<file path="src/rtl/csi_pkg.sv">
// Shared CSI-2 constants, pixel-group geometry and the unpacker state type.
package csi_pkg;

  localparam logic [5:0] DT_FRAME_START = 6'h00;
  localparam logic [5:0] DT_FRAME_END   = 6'h01;
  localparam logic [5:0] DT_LINE_START  = 6'h02;
  localparam logic [5:0] DT_LINE_END    = 6'h03;
  localparam logic [5:0] DT_RAW8        = 6'h2A;
  localparam logic [5:0] DT_RAW10       = 6'h2B;

  localparam int PIXELS_PER_GROUP = 4;
  localparam int PIXEL_WIDTH      = 10;
  localparam int GROUP_WIDTH      = PIXELS_PER_GROUP * PIXEL_WIDTH;

  typedef enum logic {
    IDLE  = 1'b0,
    FRAME = 1'b1
  } state_e;

  // Widen one RAW8 sample to the 10-bit pixel format.
  function automatic logic [PIXEL_WIDTH-1:0] raw8_pixel(input logic [7:0] b, input bit left_align);
    return left_align ? {b, 2'b00} : {2'b00, b};
  endfunction

endpackage

</file>
<file path="src/rtl/csi_raw_unpacker_if.sv">
// Receiver-side payload/sync inputs and unpacked pixel-group outputs of the unpacker.
interface csi_raw_unpacker_if #(
  parameter int LINE_COUNT_WIDTH = 16
);
  import csi_pkg::*;

  // Valid-only strobes, no backpressure: image_data_enable and interrupt are
  // single-cycle strobes from the receiver; pixel_valid, line_done and
  // frame_done are single-cycle strobes that the consumer must take when seen.
  logic [31:0]                 image_data;
  logic                        image_data_enable;
  logic [5:0]                  image_data_type;
  logic                        interrupt;
  logic                        frame_start;
  logic                        frame_end;
  logic                        line_start;
  logic                        line_end;

  logic [GROUP_WIDTH-1:0]      pixel_data;
  logic                        pixel_valid;
  logic                        pixel_line_first;
  logic                        pixel_frame_first;
  logic                        line_done;
  logic                        frame_done;
  logic [LINE_COUNT_WIDTH-1:0] line_count;
  logic                        residue_error;
  state_e                      dbg_state;

  modport master (
    output image_data, image_data_enable, image_data_type, interrupt,
           frame_start, frame_end, line_start, line_end,
    input  pixel_data, pixel_valid, pixel_line_first, pixel_frame_first,
           line_done, frame_done, line_count, residue_error, dbg_state
  );

  modport slave (
    input  image_data, image_data_enable, image_data_type, interrupt,
           frame_start, frame_end, line_start, line_end,
    output pixel_data, pixel_valid, pixel_line_first, pixel_frame_first,
           line_done, frame_done, line_count, residue_error, dbg_state
  );

endinterface

</file>
<file path="src/rtl/csi_raw10_gearbox.sv">
// RAW10 byte buffer: appends 4-byte words and peels off one 5-byte group as 4 pixels.
module csi_raw10_gearbox
  import csi_pkg::*;
(
  input  logic                   clk,
  input  logic                   rst_n,
  input  logic                   push_i,
  input  logic                   flush_i,
  input  logic [31:0]            word_i,
  output logic                   group_valid_o,
  output logic [GROUP_WIDTH-1:0] group_o,
  output logic [3:0]             count_o
);

  // Byte 0 (oldest) lives in bits 7:0; bytes above count_q are kept zero.
  logic [63:0] buf_q, buf_d;
  logic [3:0]  count_q, count_d;
  logic [3:0]  base;
  logic [3:0]  total;
  logic [63:0] held;
  logic [63:0] merged;

  always_comb begin
    base          = flush_i ? 4'd0 : count_q;
    held          = flush_i ? 64'd0 : buf_q;
    merged        = held | ({32'd0, word_i} << {base, 3'b000});
    total         = base + 4'd4;
    group_valid_o = push_i && (total >= 4'd5);
    group_o       = '0;
    for (int i = 0; i < PIXELS_PER_GROUP; i++) begin
      group_o[PIXEL_WIDTH*i +: PIXEL_WIDTH] = {merged[8*i +: 8], merged[32+2*i +: 2]};
    end
    buf_d   = buf_q;
    count_d = count_q;
    if (push_i) begin
      if (total >= 4'd5) begin
        buf_d   = merged >> 40;
        count_d = total - 4'd5;
      end else begin
        buf_d   = merged;
        count_d = total;
      end
    end else if (flush_i) begin
      buf_d   = '0;
      count_d = '0;
    end
  end

  always_ff @(posedge clk or negedge rst_n) begin
    if (!rst_n) begin
      buf_q   <= '0;
      count_q <= '0;
    end else begin
      buf_q   <= buf_d;
      count_q <= count_d;
    end
  end

  assign count_o = count_q;

endmodule

</file>
<file path="src/rtl/csi_raw_unpacker.sv">
// Frame/line tracker that turns RAW8/RAW10 CSI-2 payload words into registered 4-pixel groups.
module csi_raw_unpacker
  import csi_pkg::*;
#(
  parameter int LINE_COUNT_WIDTH = 16,
  parameter bit RAW8_LEFT_ALIGN  = 1'b1
)(
  input  logic               clock_p,
  input  logic               reset_n,
  csi_raw_unpacker_if.slave  bus
);

  state_e                      state_q, state_d;
  logic [LINE_COUNT_WIDTH-1:0] lc_q, lc_d;
  logic                        res_q, res_d;
  logic                        lfp_q, lfp_d;
  logic                        ffp_q, ffp_d;
  logic                        open_q, open_d;
  logic [5:0]                  pdt_q, pdt_d;
  logic                        pdtv_q, pdtv_d;
  logic [GROUP_WIDTH-1:0]      pix_q, pix_d;
  logic                        pv_q, pv_d;
  logic                        plf_q, plf_d;
  logic                        pff_q, pff_d;
  logic                        ld_q, ld_d;
  logic                        fd_q, fd_d;

  logic                        in_frame, acc, is_raw10, is_raw8;
  logic                        close, count_inc, emit;
  logic                        gb_push, gb_flush, gb_valid;
  logic [GROUP_WIDTH-1:0]      gb_group, raw8_group;
  logic [3:0]                  gb_count;

  csi_raw10_gearbox u_gearbox (
    .clk           (clock_p),
    .rst_n         (reset_n),
    .push_i        (gb_push),
    .flush_i       (gb_flush),
    .word_i        (bus.image_data),
    .group_valid_o (gb_valid),
    .group_o       (gb_group),
    .count_o       (gb_count)
  );

  always_comb begin
    raw8_group = '0;
    for (int i = 0; i < PIXELS_PER_GROUP; i++) begin
      raw8_group[PIXEL_WIDTH*i +: PIXEL_WIDTH] = raw8_pixel(bus.image_data[8*i +: 8], RAW8_LEFT_ALIGN);
    end
  end

  always_comb begin
    state_d   = state_q;
    lc_d      = lc_q;
    res_d     = res_q;
    lfp_d     = lfp_q;
    ffp_d     = ffp_q;
    open_d    = open_q;
    pdt_d     = pdt_q;
    pdtv_d    = pdtv_q;
    pix_d     = pix_q;
    pv_d      = 1'b0;
    plf_d     = 1'b0;
    pff_d     = 1'b0;
    ld_d      = 1'b0;
    fd_d      = 1'b0;
    close     = 1'b0;
    count_inc = 1'b0;
    gb_flush  = 1'b0;
    in_frame  = (state_q == FRAME);
    acc       = in_frame && bus.image_data_enable;
    is_raw10  = (bus.image_data_type == DT_RAW10);
    is_raw8   = (bus.image_data_type == DT_RAW8);
    gb_push   = acc && is_raw10;

    // A data strobe always wins; sync levels only mean something on a short-event cycle.
    if (bus.image_data_enable) begin
      if (in_frame) begin
        if (pdtv_q && (bus.image_data_type != pdt_q)) close = 1'b1;
        pdt_d  = bus.image_data_type;
        pdtv_d = 1'b1;
      end
    end else if (bus.interrupt) begin
      if (in_frame && bus.frame_end) begin
        close     = 1'b1;
        count_inc = open_q;
        fd_d      = 1'b1;
        state_d   = IDLE;
      end else if (bus.frame_start) begin
        state_d  = FRAME;
        lc_d     = '0;
        res_d    = 1'b0;
        ffp_d    = 1'b1;
        lfp_d    = 1'b1;
        open_d   = 1'b0;
        pdtv_d   = 1'b0;
        gb_flush = 1'b1;
      end else if (in_frame && bus.line_end) begin
        close     = 1'b1;
        count_inc = 1'b1;
      end else if (in_frame && bus.line_start) begin
        close = 1'b1;
      end
    end

    if (close) begin
      gb_flush = 1'b1;
      lfp_d    = 1'b1;
      open_d   = 1'b0;
      if (gb_count != 4'd0) res_d = 1'b1;
    end
    if (acc) open_d = 1'b1;

    if (count_inc) begin
      ld_d = 1'b1;
      if (lc_q != '1) lc_d = lc_q + LINE_COUNT_WIDTH'(1);
    end

    // A type-change close in this same cycle re-arms line_first before the group goes out.
    emit = acc && ((is_raw10 && gb_valid) || is_raw8);
    if (emit) begin
      pv_d  = 1'b1;
      plf_d = lfp_d;
      pff_d = ffp_q;
      lfp_d = 1'b0;
      ffp_d = 1'b0;
      pix_d = is_raw10 ? gb_group : raw8_group;
    end
  end

  always_ff @(posedge clock_p or negedge reset_n) begin
    if (!reset_n) begin
      state_q <= IDLE;
      lc_q    <= '0;
      res_q   <= 1'b0;
      lfp_q   <= 1'b0;
      ffp_q   <= 1'b0;
      open_q  <= 1'b0;
      pdt_q   <= '0;
      pdtv_q  <= 1'b0;
      pix_q   <= '0;
      pv_q    <= 1'b0;
      plf_q   <= 1'b0;
      pff_q   <= 1'b0;
      ld_q    <= 1'b0;
      fd_q    <= 1'b0;
    end else begin
      state_q <= state_d;
      lc_q    <= lc_d;
      res_q   <= res_d;
      lfp_q   <= lfp_d;
      ffp_q   <= ffp_d;
      open_q  <= open_d;
      pdt_q   <= pdt_d;
      pdtv_q  <= pdtv_d;
      pix_q   <= pix_d;
      pv_q    <= pv_d;
      plf_q   <= plf_d;
      pff_q   <= pff_d;
      ld_q    <= ld_d;
      fd_q    <= fd_d;
    end
  end

  assign bus.pixel_data        = pix_q;
  assign bus.pixel_valid       = pv_q;
  assign bus.pixel_line_first  = plf_q;
  assign bus.pixel_frame_first = pff_q;
  assign bus.line_done         = ld_q;
  assign bus.frame_done        = fd_q;
  assign bus.line_count        = lc_q;
  assign bus.residue_error     = res_q;
  assign bus.dbg_state         = state_q;

endmodule
</file>
<file path="src/flat_wrapper.sv">
// flat-port wrapper written by rule: the top's interface ports become plain ports
module csi_raw_unpacker_flat import csi_pkg::*;
#(
  parameter int LINE_COUNT_WIDTH = 16,
  parameter bit RAW8_LEFT_ALIGN  = 1'b1
)
  (clock_p, reset_n, bus_image_data, bus_image_data_enable, bus_image_data_type, bus_interrupt, bus_frame_start, bus_frame_end, bus_line_start, bus_line_end, bus_pixel_data, bus_pixel_valid, bus_pixel_line_first, bus_pixel_frame_first, bus_line_done, bus_frame_done, bus_line_count, bus_residue_error, bus_dbg_state);
  csi_raw_unpacker_if #(.LINE_COUNT_WIDTH(LINE_COUNT_WIDTH)) bus_i ();
  input  logic clock_p;
  input  logic reset_n;
  input wire logic [$bits(bus_i.image_data)-1:0] bus_image_data;
  input wire logic [$bits(bus_i.image_data_enable)-1:0] bus_image_data_enable;
  input wire logic [$bits(bus_i.image_data_type)-1:0] bus_image_data_type;
  input wire logic [$bits(bus_i.interrupt)-1:0] bus_interrupt;
  input wire logic [$bits(bus_i.frame_start)-1:0] bus_frame_start;
  input wire logic [$bits(bus_i.frame_end)-1:0] bus_frame_end;
  input wire logic [$bits(bus_i.line_start)-1:0] bus_line_start;
  input wire logic [$bits(bus_i.line_end)-1:0] bus_line_end;
  output wire logic [$bits(bus_i.pixel_data)-1:0] bus_pixel_data;
  output wire logic [$bits(bus_i.pixel_valid)-1:0] bus_pixel_valid;
  output wire logic [$bits(bus_i.pixel_line_first)-1:0] bus_pixel_line_first;
  output wire logic [$bits(bus_i.pixel_frame_first)-1:0] bus_pixel_frame_first;
  output wire logic [$bits(bus_i.line_done)-1:0] bus_line_done;
  output wire logic [$bits(bus_i.frame_done)-1:0] bus_frame_done;
  output wire logic [$bits(bus_i.line_count)-1:0] bus_line_count;
  output wire logic [$bits(bus_i.residue_error)-1:0] bus_residue_error;
  output wire logic [$bits(bus_i.dbg_state)-1:0] bus_dbg_state;
  assign bus_i.image_data = bus_image_data;
  assign bus_i.image_data_enable = bus_image_data_enable;
  assign bus_i.image_data_type = bus_image_data_type;
  assign bus_i.interrupt = bus_interrupt;
  assign bus_i.frame_start = bus_frame_start;
  assign bus_i.frame_end = bus_frame_end;
  assign bus_i.line_start = bus_line_start;
  assign bus_i.line_end = bus_line_end;
  assign bus_pixel_data = bus_i.pixel_data;
  assign bus_pixel_valid = bus_i.pixel_valid;
  assign bus_pixel_line_first = bus_i.pixel_line_first;
  assign bus_pixel_frame_first = bus_i.pixel_frame_first;
  assign bus_line_done = bus_i.line_done;
  assign bus_frame_done = bus_i.frame_done;
  assign bus_line_count = bus_i.line_count;
  assign bus_residue_error = bus_i.residue_error;
  assign bus_dbg_state = bus_i.dbg_state;
  csi_raw_unpacker #(.LINE_COUNT_WIDTH(LINE_COUNT_WIDTH), .RAW8_LEFT_ALIGN(RAW8_LEFT_ALIGN)) u_core (.clock_p(clock_p), .reset_n(reset_n), .bus(bus_i));
endmodule
</file>
<file path="config.mk">
export PLATFORM = ihp-sg13g2
export DESIGN_NAME = csi_raw_unpacker_flat
export DESIGN_NICKNAME = d
export VERILOG_FILES = /design/src/rtl/csi_pkg.sv /design/src/rtl/csi_raw_unpacker_if.sv /design/src/rtl/csi_raw10_gearbox.sv /design/src/rtl/csi_raw_unpacker.sv /design/src/flat_wrapper.sv
export SDC_FILE = /design/constraint.sdc
export NUM_CORES = 1
export LEC_CHECK = 0
export BUFFER_PORTS_ARGS = -buffer_cell sg13g2_buf_4
export CORE_UTILIZATION = 50
export CTS_BUF_LIST = sg13g2_buf_16
export DETAILED_ROUTE_END_ITERATION = 6
export PLACE_DENSITY_LB_ADDON = 0.1
export SLEW_MARGIN = 10
export SYNTH_ARGS = -nofsm -noshare
export SYNTH_HDL_FRONTEND = slang
export SYNTH_SLANG_ARGS = --single-unit
</file>
<file path="constraint.sdc">
create_clock -name clock_p -period 2 [get_ports clock_p]
set_input_delay 0.4 -clock clock_p [delete_from_list [all_inputs] [get_ports clock_p]]
set_output_delay 0.4 -clock clock_p [all_outputs]
set_load 0.02 [all_outputs]
</file>
<file path="ihp-sg13g2_excerpts/config.mk">
# Some lines of ihp-sg13g2/config.mk
# The design's config.mk overrides what is set with ?=.
export DONT_USE_CELLS += \
sg13g2_lgcp_1 \
sg13g2_sighold \
sg13g2_slgcp_1 \
sg13g2_dfrbp_2
export IO_PLACER_V ?= Metal2
export IO_PLACER_H ?= Metal3
export CORE_MARGIN ?= 17.5
export PLACE_DENSITY ?= 0.65
export MIN_ROUTING_LAYER    ?= Metal2
export MAX_ROUTING_LAYER    ?= Metal5
</file>
<file path="ihp-sg13g2_excerpts/tech.lef">
# Some lines of ihp-sg13g2/lef/sg13g2_tech.lef
LAYER Metal2
  TYPE ROUTING ;
  DIRECTION VERTICAL ;
  PITCH 0.48 ;
  WIDTH 0.20 ;
END Metal2
LAYER Metal3
  TYPE ROUTING ;
  DIRECTION HORIZONTAL ;
  PITCH 0.42 ;
  WIDTH 0.20 ;
END Metal3
LAYER Metal4
  TYPE ROUTING ;
  DIRECTION VERTICAL ;
  PITCH 0.48 ;
  WIDTH 0.20 ;
END Metal4
LAYER Metal5
  TYPE ROUTING ;
  DIRECTION HORIZONTAL ;
  PITCH 0.42 ;
  WIDTH 0.20 ;
END Metal5
# Some lines of ihp-sg13g2/lef/sg13g2_stdcell.lef
SITE CoreSite
  CLASS CORE ;
  SIZE 0.48 BY 3.78 ;
END CoreSite
</file>
<file path="ihp-sg13g2_excerpts/setRC.tcl">
# Some lines of ihp-sg13g2/setRC.tcl
# Resistance in kohm and capacitance in pF, per um of wire. Final timing uses extracted values instead.
set_layer_rc -layer Metal2 -resistance 2.53519E-03 -capacitance 1.69121E-04
set_layer_rc -layer Metal3 -resistance 1.54329E-03 -capacitance 1.82832E-04
set_layer_rc -layer Metal4 -resistance 6.31424E-04 -capacitance 1.66454E-04
set_layer_rc -layer Metal5 -resistance 6.84051E-04 -capacitance 8.57431E-05
set_wire_rc -signal -resistance 2.07259E-03 -capacitance 1.73072E-04
set_wire_rc -clock -resistance 2.48603E-03 -capacitance 1.44812E-04
</file>
<file path="ihp-sg13g2_excerpts/cells.lib">
/* Excerpt of the cell library that the flow read, with its values unchanged. It holds, for a
   selection of cell families, the type with the most instances after synthesis of run 1. Some cells
   of the worst setup path after layout of run 1 are included. Delay tables are given for some arcs
   of that path. Other cells, attributes and tables are omitted. */
/* ihp-sg13g2/lib/sg13g2_stdcell_typ_1p20V_25C.lib */
library (sg13g2_stdcell_typ_1p20V_25C) {
  delay_model : table_lookup;
  capacitive_load_unit (1,pf);
  leakage_power_unit : "1pW";
  time_unit : "1ns";
  voltage_unit : "1V";
  input_threshold_pct_fall : 50;
  input_threshold_pct_rise : 50;
  nom_temperature : 25;
  nom_voltage : 1.2;
  output_threshold_pct_fall : 50;
  output_threshold_pct_rise : 50;
  slew_lower_threshold_pct_fall : 20;
  slew_lower_threshold_pct_rise : 20;
  slew_upper_threshold_pct_fall : 80;
  slew_upper_threshold_pct_rise : 80;
  operating_conditions (sg13g2_stdcell_typ_1p20V_25C) {
    process : 1;
    temperature : 25;
    voltage : 1.2;
  }
  lu_table_template (TIMING_DELAY_7x7ds1) {
    variable_1 : input_net_transition;
    variable_2 : total_output_net_capacitance;
  }
  cell (sg13g2_a22oi_1) {
    area : 10.8486;
    cell_leakage_power : 138.865;
    pin (Y) {
      direction : "output";
      function : "!((A1*A2)+(B1*B2))";
      max_capacitance : 0.3;
    }
    pin (A1) {
      direction : "input";
      capacitance : 0.00310361;
    }
    pin (A2) {
      direction : "input";
      capacitance : 0.00309569;
    }
    pin (B1) {
      direction : "input";
      capacitance : 0.00303787;
    }
    pin (B2) {
      direction : "input";
      capacitance : 0.00301539;
    }
  }
  cell (sg13g2_buf_1) {
    area : 7.2576;
    pin (X) {
      direction : "output";
      function : "A";
      max_capacitance : 0.3;
      timing () {
        related_pin : "A";
        timing_sense : positive_unate;
        timing_type : combinational;
        cell_fall (TIMING_DELAY_7x7ds1) {
          index_1 ("0.0186, 0.0966, 0.174, 0.3294, 0.6408, 1.263, 2.5074");
          index_2 ("0.001, 0.0234, 0.039, 0.0648, 0.108, 0.18, 0.3");
          values ( \
            "0.0526983, 0.107891, 0.142774, 0.200168, 0.296146, 0.455843, 0.722237", \
            "0.0854813, 0.142136, 0.177085, 0.234525, 0.330515, 0.491617, 0.756459", \
            "0.105421, 0.163464, 0.198522, 0.256115, 0.352066, 0.511884, 0.778005", \
            "0.132725, 0.194589, 0.229552, 0.287209, 0.383192, 0.54323, 0.809102", \
            "0.16867, 0.237272, 0.27227, 0.32979, 0.425438, 0.585066, 0.851331", \
            "0.212305, 0.292907, 0.329177, 0.387075, 0.482603, 0.641712, 0.908017", \
            "0.262584, 0.362418, 0.402889, 0.463657, 0.559591, 0.719389, 0.985341" \
          );
        }
      }
    }
    pin (A) {
      direction : "input";
      capacitance : 0.00226339;
    }
  }
  cell (sg13g2_dfrbpq_1) {
    area : 48.9888;
    cell_leakage_power : 510.516;
    pin (Q) {
      direction : "output";
      function : "IQ";
      max_capacitance : 0.3;
      timing () {
        related_pin : "CLK";
        timing_sense : non_unate;
        timing_type : rising_edge;
        cell_rise (TIMING_DELAY_7x7ds1) {
          index_1 ("0.0186, 0.0966, 0.174, 0.3294, 0.6408, 1.263, 2.5074");
          index_2 ("0.001, 0.0234, 0.039, 0.0648, 0.108, 0.18, 0.3");
          values ( \
            "0.156312, 0.221556, 0.264872, 0.336742, 0.456284, 0.655461, 0.98727", \
            "0.193883, 0.259702, 0.303134, 0.374646, 0.494267, 0.693571, 1.02603", \
            "0.219552, 0.28525, 0.328671, 0.400172, 0.519756, 0.718981, 1.05283", \
            "0.258003, 0.323679, 0.367198, 0.438686, 0.558207, 0.75734, 1.0894", \
            "0.313349, 0.378983, 0.422406, 0.494019, 0.613563, 0.812697, 1.14462", \
            "0.389671, 0.455303, 0.498808, 0.570266, 0.689911, 0.889149, 1.22102", \
            "0.492522, 0.55849, 0.601935, 0.673454, 0.793027, 0.992345, 1.32417" \
          );
        }
      }
    }
    pin (CLK) {
      direction : "input";
      capacitance : 0.00276968;
    }
    pin (D) {
      direction : "input";
      capacitance : 0.00141962;
    }
    pin (RESET_B) {
      direction : "input";
      capacitance : 0.00508666;
    }
    ff (IQ,IQN) {
      clear : "RESET_B'";
      clocked_on : "CLK";
      next_state : "D";
    }
  }
  cell (sg13g2_nand2_1) {
    area : 7.2576;
    cell_leakage_power : 81.2456;
    pin (Y) {
      direction : "output";
      function : "!(A*B)";
      max_capacitance : 0.3;
      timing () {
        related_pin : "B";
        timing_sense : negative_unate;
        timing_type : combinational;
        cell_fall (TIMING_DELAY_7x7ds1) {
          index_1 ("0.0186, 0.0966, 0.174, 0.3294, 0.6408, 1.263, 2.5074");
          index_2 ("0.001, 0.0234, 0.039, 0.0648, 0.108, 0.18, 0.3");
          values ( \
            "0.0350609, 0.128175, 0.191859, 0.297118, 0.473446, 0.766725, 1.25585", \
            "0.0596944, 0.16506, 0.229528, 0.335047, 0.5114, 0.805367, 1.2942", \
            "0.0739712, 0.196359, 0.264002, 0.370969, 0.547623, 0.84148, 1.33094", \
            "0.0923331, 0.247586, 0.323694, 0.43819, 0.618674, 0.913244, 1.40263", \
            "0.116725, 0.327295, 0.421046, 0.55329, 0.750662, 1.05624, 1.54838", \
            "0.151386, 0.445147, 0.56843, 0.735453, 0.970356, 1.31214, 1.83084", \
            "0.202186, 0.606791, 0.781096, 1.00635, 1.30755, 1.72415, 2.31785" \
          );
        }
      }
    }
    pin (A) {
      direction : "input";
      capacitance : 0.00288593;
    }
    pin (B) {
      direction : "input";
      capacitance : 0.00297812;
    }
  }
  cell (sg13g2_nor2_1) {
    area : 7.2576;
    cell_leakage_power : 82.9235;
    pin (Y) {
      direction : "output";
      function : "!(A+B)";
      max_capacitance : 0.3;
    }
    pin (A) {
      direction : "input";
      capacitance : 0.00304068;
    }
    pin (B) {
      direction : "input";
      capacitance : 0.00291906;
    }
  }
  cell (sg13g2_o21ai_1) {
    area : 9.072;
    cell_leakage_power : 126.64;
    pin (Y) {
      direction : "output";
      function : "!((A1+A2)*B1)";
      max_capacitance : 0.3;
    }
    pin (A1) {
      direction : "input";
      capacitance : 0.00337155;
    }
    pin (A2) {
      direction : "input";
      capacitance : 0.0033406;
    }
    pin (B1) {
      direction : "input";
      capacitance : 0.00320963;
    }
  }
}
</file>
* Use of the excerpt's cells after synthesis of run 1 *
cells by type
  library cell      number  area of all instances (um2)
  dfrbpq_1          141     6,907.4
  nand2_1           118     856.4
  o21ai_1           108     979.8
  nor2_1            76      551.6
  a22oi_1           64      694.3
  buf_1             57      413.7
  other types (29)  374     4,113.2
  total             938     14,516.4

* Slew, load and delay along the final worst setup path of run 1 *
Extracted parasitics: loads include the wires, and delays are computed at the effective capacitance, not at the whole load.

launch
  path kind = flip-flop to flip-flop
  clock arrival at the launching flip-flop = 0.2866 ns

arc by arc
  library cell  arc     transitions  wire delay to the input (ns)  slew at the input (ns)  fanout  output load (pF)  cell delay (ns)  arrival at the output (ns)
  dfrbpq_1      CLK->Q  rise->rise   0.0000                        0.0209                  5       0.0218            0.2178           0.5044
  buf_1         A->X    rise->rise   0.0002                        0.0955                  5       0.0212            0.1420           0.6466
  nand3_1       B->Y    rise->fall   0.0002                        0.0940                  2       0.0095            0.1329           0.7796
  a21o_1        B1->X   fall->fall   0.0001                        0.1038                  4       0.0246            0.1923           0.9720
  buf_2         A->X    fall->fall   0.0004                        0.0885                  6       0.0243            0.1252           1.0977
  buf_2         A->X    fall->fall   0.0004                        0.0503                  8       0.0340            0.1202           1.2182
  buf_1         A->X    fall->fall   0.0001                        0.0644                  5       0.0208            0.1213           1.3397
  a21o_1        A1->X   fall->fall   0.0000                        0.0728                  1       0.0040            0.1213           1.4610
  a221oi_1      A2->Y   fall->rise   0.0000                        0.0300                  3       0.0159            0.2560           1.7170
  nand2_1       B->Y    rise->fall   0.0002                        0.2566                  1       0.0078            0.1260           1.8432
  a22oi_1       B1->Y   fall->rise   0.0001                        0.0818                  1       0.0044            0.1022           1.9456

end of the path
  data arrival time = 1.9456 ns
  data required time = 2.1540 ns
  setup slack = 0.2084 ns

==> impl_metrics.env, run 1 <==
export IMPL_start_util=0.514
export IMPL_die_h_um=205
export IMPL_cpMaxStageDelayCell="a221oi_1"
export IMPL_worst_pin_slew_ps=323
export IMPL_synth_cells=938
export IMPL_area_growth_pct=27.8
export IMPL_dieArea_sq_mm=0.0422
export IMPL_period_share=0.896
export IMPL_final_common_cell="dfrbpq_1"
export IMPL_num_rows=44
export IMPL_crit_type="flip-flop to flip-flop"
export IMPL_clk_latency_ps=290
export IMPL_r2r_slack_ps=210
export IMPL_grt_usage=0.114
export IMPL_drive_above_1_share=0.175
export IMPL_status="finished, violations left"
export IMPL_grtUsagemetal2=0.262
export IMPL_grt_util_metal3=0.199
export IMPL_drv_fanout=1
export IMPL_max_freq_mhz=558
export IMPL_arrival_ps=1950
export IMPL_drcViolationCount=0
export IMPL_stdcell_area_sq_mm=0.0186
export IMPL_crit_chain="buf_1, nand3_1, a21o_1, buf_2, buf_2, buf_1, a21o_1, a221oi_1, nand2_1, a22oi_1"
export IMPL_fin_tns_setup_ps=0
export IMPL_cp_start_kind="flip-flop"
export IMPL_cts_resized=0
export IMPL_dr_first_iter_drc_count=576
export IMPL_ant_nets=0
export IMPL_port_buffer_count=108
export IMPL_fin_hold_ws_ps=269
export IMPL_setup_viol=0
export IMPL_min_path_type="flip-flop to flip-flop"
export IMPL_grt_metal4_usage=0.00232
export IMPL_cts_tree="built"
export IMPL_cts_htree_levels=5
export IMPL_cts_hold_buf=0
export IMPL_cpPeakStageDelay_ps=260
export IMPL_required_ps=2150
export IMPL_syn_area_sq_mm=0.0145
export IMPL_rsz0062_at_grt="no"
export IMPL_worstReg2RegStart="u_core.bus.dbg_state"
export IMPL_period_minus_slack_ps=1790
export IMPL_syn_nets=984
export IMPL_place_area_sq_mm=0.0163
export IMPL_maxSlewViolCount=0
export IMPL_nWellTaps=0
export IMPL_multiInputGateArea_sq_mm=0.00656
export IMPL_cts_root_buf="buf_16"
export IMPL_layout_cells_non_filler=1145
export IMPL_skew_ps=5.95
export IMPL_final_nets=1180
export IMPL_gp_congestion=0.499
export IMPL_hold_path_end="u_core.u_gearbox.buf_q[63]"
export IMPL_vdd_ir_drop_max_v=0.00917
export IMPL_finalHoldViolations=0
export IMPL_layout_common_cells="141 x dfrbpq_1, 118 x nand2_1, 113 x buf_4"
export IMPL_slew_headroom=0.871
export IMPL_reg2reg_depth=10
export IMPL_top_usage_layer="Metal2"
export IMPL_worstSetupEndpointType="flip-flop"
export IMPL_hold_path_depth=1
export IMPL_ys_warnings_count=1
export IMPL_dpl_hpwl_mm=27.5
export IMPL_final_seq_area_sq_mm=0.00691
export IMPL_clk_transition_reported_paths_ps=20
export IMPL_ys_types=35
export IMPL_postCtsSetupBuffers=0
export IMPL_violations="fanout limit"
export IMPL_ys_seq_area_frac=0.476
export IMPL_routedWlPerCell_um=31.5
export IMPL_grt_antenna_before_repair=0
export IMPL_cts_max_path_buffers=3
export IMPL_core_sq_mm=0.0283
export IMPL_powerDensity_mw_per_mm2=523
export IMPL_synth_seq_cells=141
export IMPL_wirelength_mm=36.1
export IMPL_cts_sinks=141
export IMPL_io_pins=109
export IMPL_grt_pass1_wl_mm=54.6
export IMPL_vias=7654
export IMPL_dieWidth_um=205
export IMPL_dp_cells=1083
export IMPL_p_leak_uw=0.748
export IMPL_fill_cells=1435
export IMPL_dr_pass1_iters=4
export IMPL_worstPathMaxFanout=8
export IMPL_grt_max_degree=17
export IMPL_max_cap_violations=0
export IMPL_cts_made_buffers=49
export IMPL_viasPerCell=6.68
export IMPL_min_from="u_core.u_gearbox.buf_q[63]"
export IMPL_r2r_end="u_core.bus.pixel_data[32]"
export IMPL_grt_pass1_vias=7720
export IMPL_gr_total_overflow=0
export IMPL_insertedDiodeCount=0
export IMPL_syn_area_per_cell_sq_um=15.5
through the flow:
stage	utilization	setup slack (ps)	power, uW
2_1_floorplan	-	320	4510
3_3_place_gp	0.575	44.0	4900
3_5_place_dp	0.575	47.7	4900
4_1_cts	0.657	216	9710
5_1_grt	0.657	53.5	9930
6_report	0.657	208	9700
worst max path at each step:
stage | cells after the start | slack, ps | endpoint | start
6_report | 10 | 210 | u_core.bus.pixel_data[32] | u_core.bus.dbg_state
5_1_grt | 10 | 50 | u_core.bus.pixel_data[32] | u_core.bus.dbg_state
4_1_cts | 10 | 220 | u_core.bus.pixel_data[32] | u_core.bus.dbg_state
3_5_place_dp | 11 | 50 | u_core.u_gearbox.buf_q[16] | bus_image_data_type[2]
3_3_place_gp | 10 | 40 | u_core.u_gearbox.buf_q[28] | bus_image_data_enable
2_1_floorplan | 10 | 320 | u_core.u_gearbox.buf_q[0] | bus_image_data_type[2]
sequential cells by signal, indices dropped and copies added, names as in the netlist, 4 cells and up:
name                      flops
u_core.u_gearbox.count_o      4
u_core.bus.pixel_data        40
u_core.pdt_q                  6
u_core.bus.line_count        16
u_core.u_gearbox.buf_q       64
critical path: cells and delay by family, from the launching register on:
kind | cells | cell delay, ps
flip-flops | 1 | 220
AND/OR/NAND/NOR | 2 | 260
buffers and inverters | 4 | 510
AO/OA/AOI/OAI | 4 | 670
routing by layer:
layer,vias to the layer above,wire length [um]
Metal1,3801,-
Metal5,-,17
Metal3,226,17800
Metal4,4,1310
Metal2,3623,17000
cells in the mapped netlist:
library cell,instances,share of area
inv_2,1,0.00050
buf_2,19,0.012
or3_1,3,0.0026
nand3_1,28,0.017
buf_8,5,0.0081
mux2_1,26,0.032
o21ai_1,108,0.067
or4_1,1,0.0010
nand4_1,12,0.0090
or2_1,6,0.0037
a21oi_1,47,0.029
xnor2_1,1,0.0010
and3_1,4,0.0035
nand2b_1,14,0.0087
nor3_2,6,0.0067
xor2_1,8,0.0080
buf_4,13,0.013
dfrbpq_1,141,0.48
a21oi_2,3,0.0030
nor4_1,6,0.0045
nand2_1,118,0.059
nor2b_1,11,0.0069
nand3b_1,5,0.0044
nor3_1,26,0.016
inv_1,27,0.010
a21o_1,19,0.017
nor4_2,2,0.0030
and2_1,49,0.031
nor2_1,76,0.038
and4_1,2,0.0020
a22oi_1,64,0.048
nor2_2,3,0.0022
a221oi_1,25,0.025
nand2_2,2,0.0015
buf_1,57,0.028
final cells by class:
class | instances | share of cell area
Clock buffer | 49 | 0.120
Sequential cell | 141 | 0.372
Multi-Input combinational cell | 675 | 0.354
Inverter | 28 | 0.00831
Timing Repair Buffer | 239 | 0.142
Clock inverter | 13 | 0.00381
kinds of logic (layout without fill, tap and decap cells):
| kind of cell | count (synthesis) | in the layout | share of synthesized area |
|---|---|---|---|
| AOI/OAI and AO/OA | 266 | 266 | 0.189 |
| xor gates and xnor gates | 9 | 9 | 0.00900 |
| buffers and inverters | 122 | 329 | 0.0721 |
| DFF | 141 | 141 | 0.476 |
| muxes | 26 | 26 | 0.0325 |
| and+or+nand+nor | 374 | 374 | 0.221 |
power by group:
part / total, uW / switching [uW] / internal [uW]
Clock: 4820 / 1250 / 3560
Sequential: 4090 / 71.2 / 4020
Combinational: 792 / 453 / 339
Total: 9700 / 1780 / 7920
Note: power is estimated with default switching activity, not from simulation.
==> run 2, diff against run 1 <==
- CORE_UTILIZATION: 50 -> 45
- SKIP_LAST_GASP: not set -> 1
==> run 2 against run 1 <==
The run still ends with fanout limit unresolved. Wire length up 1.7%. Clock skew rose by 5.4 ps. Hold slack hardly changed. Sequential share of layout area is 0.054 points lower. Clock-buffer cell count is the same. Combinational power barely moved. Cell count unchanged. Design area grew 0.15%. Global-route usage is 0.73 points lower. Critical path type unchanged. Highest routed layer unchanged.
==> impl_metrics.env, run 2 (synthesized netlist as in run 1, its figures left out) <==
export IMPL_cts_max_path_buffers=3
export IMPL_arrival_ps=1920
export IMPL_gr_total_overflow=0
export IMPL_min_path_type="flip-flop to flip-flop"
export IMPL_dr_pass1_iters=5
export IMPL_vias=7596
export IMPL_crit_type="flip-flop to flip-flop"
export IMPL_vdd_ir_drop_max_v=0.0103
export IMPL_cp_top_family="simple AND/OR/NAND/NOR gates"
export IMPL_setup_viol=0
export IMPL_dieArea_sq_mm=0.0461
export IMPL_grt_usage=0.107
export IMPL_grt_pass1_vias=7862
export IMPL_cts_hold_buf=0
export IMPL_period_share=0.881
export IMPL_path_buf_inv=3
export IMPL_period_minus_slack_ps=1760
export IMPL_hold_path_depth=1
export IMPL_dieWidth_um=215
export IMPL_io_pins=109
export IMPL_worstPathMaxFanout=7
export IMPL_nWellTaps=0
export IMPL_routedWlPerCell_um=32.1
export IMPL_finish_utilization=0.584
export IMPL_maxSlewViolCount=0
export IMPL_fill_cells=1730
export IMPL_required_ps=2160
export IMPL_cts_root_buf="buf_16"
export IMPL_worstReg2RegStart="u_core.bus.dbg_state"
export IMPL_cpMaxStageDelayCell="dfrbpq_1"
export IMPL_clk_transition_reported_paths_ps=20
export IMPL_finalHoldViolations=0
export IMPL_final_nets=1180
export IMPL_cts_made_buffers=49
export IMPL_drive_above_1_share=0.178
export IMPL_ant_nets=0
export IMPL_wirelength_mm=36.7
export IMPL_startpoint="u_core.bus.dbg_state"
export IMPL_cp_start_kind="flip-flop"
export IMPL_start_util=0.456
export IMPL_drv_fanout=1
export IMPL_dp_cells=1083
export IMPL_skew_ps=11.4
export IMPL_cpPeakStageDelay_ps=240
export IMPL_place_area_sq_mm=0.0163
export IMPL_max_cap_violations=0
export IMPL_grt_pass1_wl_mm=55.6
export IMPL_cts_resized=0
export IMPL_grt_antenna_before_repair=0
export IMPL_reg2reg_depth=10
export IMPL_cts_htree_levels=5
export IMPL_area_growth_pct=28.0
export IMPL_stdcell_area_sq_mm=0.0186
export IMPL_viasPerCell=6.63
export IMPL_worstSetupEndpointType="flip-flop"
export IMPL_worst_pin_slew_ps=456
export IMPL_crit_chain="buf_1, nor2_1, or3_1, buf_1, buf_1, and2_1, nand3_1, nand4_1, a22oi_1, nand2_1"
export IMPL_final_common_cell="dfrbpq_1"
export IMPL_powerDensity_mw_per_mm2=522
export IMPL_dpl_hpwl_mm=28.4
export IMPL_final_seq_area_sq_mm=0.00691
export IMPL_cpMostUsedCell="buf_1"
export IMPL_p_leak_uw=0.962
export IMPL_dr_first_iter_drc_count=436
export IMPL_max_freq_mhz=567
export IMPL_fin_hold_ws_ps=269
export IMPL_layout_cells_non_filler=1145
export IMPL_seqPwrFrac=0.422
export IMPL_min_from="u_core.u_gearbox.buf_q[47]"
export IMPL_clk_latency_ps=290
export IMPL_multiInputGateArea_sq_mm=0.00656
export IMPL_postCtsSetupBuffers=0
export IMPL_insertedDiodeCount=0
export IMPL_sw_frac_of_total=0.183
export IMPL_drcViolationCount=0
export IMPL_status="finished, violations left"
export IMPL_p_int_uw=7920
export IMPL_violations="fanout limit"
export IMPL_regMostFlops="u_core.u_gearbox.buf_q"
export IMPL_cts_sinks=141
export IMPL_cp_depth=10
export IMPL_cts_tree="built"
export IMPL_port_buffer_count=108
export IMPL_num_rows=47
export IMPL_gp_congestion=0.503
export IMPL_largest_reg_flops=64
export IMPL_layout_common_cells="141 x dfrbpq_1, 118 x nand2_1, 114 x buf_4"
export IMPL_rsz0062_at_grt="no"
export IMPL_combPwrFrac=0.081
export IMPL_grt_max_degree=17
export IMPL_die_h_um=215
export IMPL_slew_headroom=0.818
export IMPL_p_clk_frac=0.496
export IMPL_core_sq_mm=0.0318
export IMPL_switchingPower_uw=1780
run 2: layout make-up:
type / instances / share of cell area
clock inverter: 13 / 0.00381
clock buffer: 49 / 0.120
inverter: 28 / 0.00830
timing repair buffer: 239 / 0.143
multi-input combinational: 675 / 0.353
sequential: 141 / 0.372
run 2: path summary, 6_finish.rpt:
| path | endpoint | slack (ps) |
|---|---|---|
| setup / recovery | u_core.u_gearbox.buf_q[22] | 240 |
| hold / removal | u_core.u_gearbox.buf_q[47] | 270 |
| setup reg to reg | u_core.u_gearbox.buf_q[22] | 240 |
| hold reg to reg | u_core.u_gearbox.buf_q[47] | 270 |
| max in group asynchronous | u_core.u_gearbox.count_o[1] | 1140 |
| min in group asynchronous | u_core.bus.pixel_frame_first | 510 |
run 2: per-layer routing:
layer,up-vias,global-route usage,wire [um]
Metal5,-,0,55
Metal3,182,0.194,18400
Metal1,3793,-,-
Metal2,3616,0.235,17100
Metal4,5,0.00221,1100
run 2: power by group through the flow:
| stage | Combinational [uW] | Sequential, uW | Clock [uW] |
|---|---|---|---|
| floorplan | 354 | 4160 | 0 |
| global placement | 784 | 4120 | 0 |
| detailed placement | 787 | 4120 | 0 |
| CTS | 792 | 4100 | 4840 |
| global route | 863 | 4110 | 4990 |
| finish | 790 | 4100 | 4810 |
run 2: per-stage QoR:
step | total power (uW) | setup WS, ps | setup TNS, ps
finish | 9700 | 238 | 0
global route | 9960 | 119 | 0
CTS | 9720 | 255 | 0
detailed placement | 4910 | 16.2 | 0
global placement | 4910 | -20.0 | -43.8
floorplan | 4510 | 320 | 0
==> run 3, diff against run 2 <==
- REMOVE_ABC_BUFFERS: not set -> 1
==> run 3 against run 2 <==
The run still ends with fanout limit unresolved. Worst setup slack better by 52 ps. Clock-buffer cell count did not move. Global-route usage is essentially flat. Fmax rose by 3.0%. Flip-flop and latch count stayed put. Hold slack better by 0.91 ps. Core utilization increased by 0.83 points. Critical path depth up 1. Critical path type unchanged. Critical endpoint is now u_core.bus.pixel_data[25]. Largest cell class unchanged. Largest power group unchanged.
==> impl_metrics.env, run 3 (synthesized netlist as in run 1, its figures left out) <==
export IMPL_status="finished, violations left"
export IMPL_violations="fanout limit"
export IMPL_period_share=0.855
export IMPL_rsz0062_at_grt="no"
export IMPL_gp_congestion=0.487
export IMPL_grt_max_degree=17
export IMPL_dpl_hpwl_mm=28.3
export IMPL_routedWlPerCell_um=31.4
export IMPL_fin_tns_setup_ps=0
export IMPL_fin_hold_ws_ps=270
export IMPL_gr_total_overflow=0
export IMPL_cts_made_buffers=49
export IMPL_num_rows=47
export IMPL_worstSetupEndpointType="flip-flop"
export IMPL_dr_first_iter_drc_count=378
export IMPL_start_util=0.456
export IMPL_drcViolationCount=0
export IMPL_grt_usage=0.107
export IMPL_max_freq_mhz=585
export IMPL_wirelength_mm=36.5
export IMPL_io_pins=109
export IMPL_cts_hold_buf=0
export IMPL_largest_reg_flops=64
export IMPL_cts_tree="built"
export IMPL_final_nets=1197
export IMPL_viasPerCell=6.54
export IMPL_ant_nets=0
export IMPL_drive_above_1_share=0.186
export IMPL_final_common_cell="dfrbpq_1"
export IMPL_crit_type="flip-flop to flip-flop"
export IMPL_cts_sinks=141
export IMPL_postCtsSetupBuffers=0
export IMPL_cts_htree_levels=5
export IMPL_powerDensity_mw_per_mm2=517
export IMPL_worstPathMaxFanout=8
export IMPL_dieWidth_um=215
export IMPL_cts_root_buf="buf_16"
export IMPL_min_path_type="flip-flop to flip-flop"
export IMPL_post_place_ws_ps=21.0
export IMPL_required_ps=2160
export IMPL_drv_fanout=1
export IMPL_grt_antenna_before_repair=0
export IMPL_period_minus_slack_ps=1710
export IMPL_area_growth_pct=29.8
export IMPL_cts_max_path_buffers=3
export IMPL_dieArea_sq_mm=0.0461
export IMPL_dr_pass1_iters=5
export IMPL_setup_viol=0
export IMPL_max_cap_violations=0
export IMPL_skew_ps=16.2
export IMPL_grt_pass1_wl_mm=55.9
export IMPL_nWellTaps=0
export IMPL_arrival_ps=1870
export IMPL_finalHoldViolations=0
export IMPL_cp_start_kind="flip-flop"
export IMPL_regMostFlops="u_core.u_gearbox.buf_q"
export IMPL_port_buffer_count=108
export IMPL_setup_slack_ps=289
export IMPL_worst_pin_slew_ps=526
export IMPL_clk_transition_reported_paths_ps=20
export IMPL_p_leak_uw=0.949
export IMPL_layout_common_cells="141 x dfrbpq_1, 118 x nand2_1, 117 x buf_4"
export IMPL_cts_resized=0
export IMPL_vias=7601
export IMPL_grt_pass1_vias=7949
export IMPL_core_sq_mm=0.0318
export IMPL_stdcell_area_sq_mm=0.0188
export IMPL_vdd_ir_drop_max_v=0.00779
export IMPL_insertedDiodeCount=0
export IMPL_slew_headroom=0.790
export IMPL_die_h_um=215
export IMPL_place_area_sq_mm=0.0166
export IMPL_maxSlewViolCount=0
export IMPL_clk_latency_ps=300
==> run 3: worst max-delay path, stage by stage, from the launching register on <==
cell and delay [ps]:
dfrbpq_1 180, xor2_1 110, nor4_1 210, buf_1 140
a21o_1 170, buf_2 120, buf_2 130, buf_2 120
nand4_1 130, nand4_1 120, nand3_1 100, o21ai_1 50
==> run 3: power breakdown <==
group | switching [uW] | internal, uW
registers | 70.6 | 4020
clock network | 1260 | 3560
logic | 455 | 366
total | 1790 | 7950
==> run 3: final timing paths <==
path / slack [ps] / depth (start not counted) / startpoint / endpoint
max in group asynchronous: 1130 / 3 / reset_n / u_core.u_gearbox.buf_q[2]
worst max register to register: 290 / 11 / u_core.pdt_q[5] / u_core.bus.pixel_data[25]
min in group asynchronous: 480 / 2 / reset_n / u_core.u_gearbox.buf_q[60]
worst min register to register: 270 / 1 / u_core.u_gearbox.buf_q[41] / u_core.u_gearbox.buf_q[41]
worst min-delay path: 270 / 1 / u_core.u_gearbox.buf_q[41] / u_core.u_gearbox.buf_q[41]
worst max-delay path: 290 / 11 / u_core.pdt_q[5] / u_core.bus.pixel_data[25]
==> run 3: routing by layer <==
layer / vias up / routed length [um] / GRT usage
Metal1: 3835 / - / -
Metal2: 3570 / 17000 / 0.240
Metal3: 188 / 18200 / 0.191
Metal4: 8 / 1240 / 0.0000962
Metal5: - / 72 / 0
==> run 3: cell type report <==
cell class | instances | area [sq um]
sequential | 141 | 6910
inverter | 28 | 154
clock inverter | 13 | 70.8
clock buffer | 49 | 2220
multi-input combinational | 675 | 6560
timing repair buffer | 256 | 2930
fill | 1723 | 13000
==> run 3: stage by stage <==
step | utilization | std cells | power [uW]
2_1_floorplan | - | 844 | 4440
3_3_place_gp | 0.520 | 1100 | 4940
3_5_place_dp | 0.520 | 1100 | 4940
4_1_cts | 0.592 | 1162 | 9760
5_1_grt | 0.592 | 1162 | 9990
6_report | 0.592 | 1162 | 9740
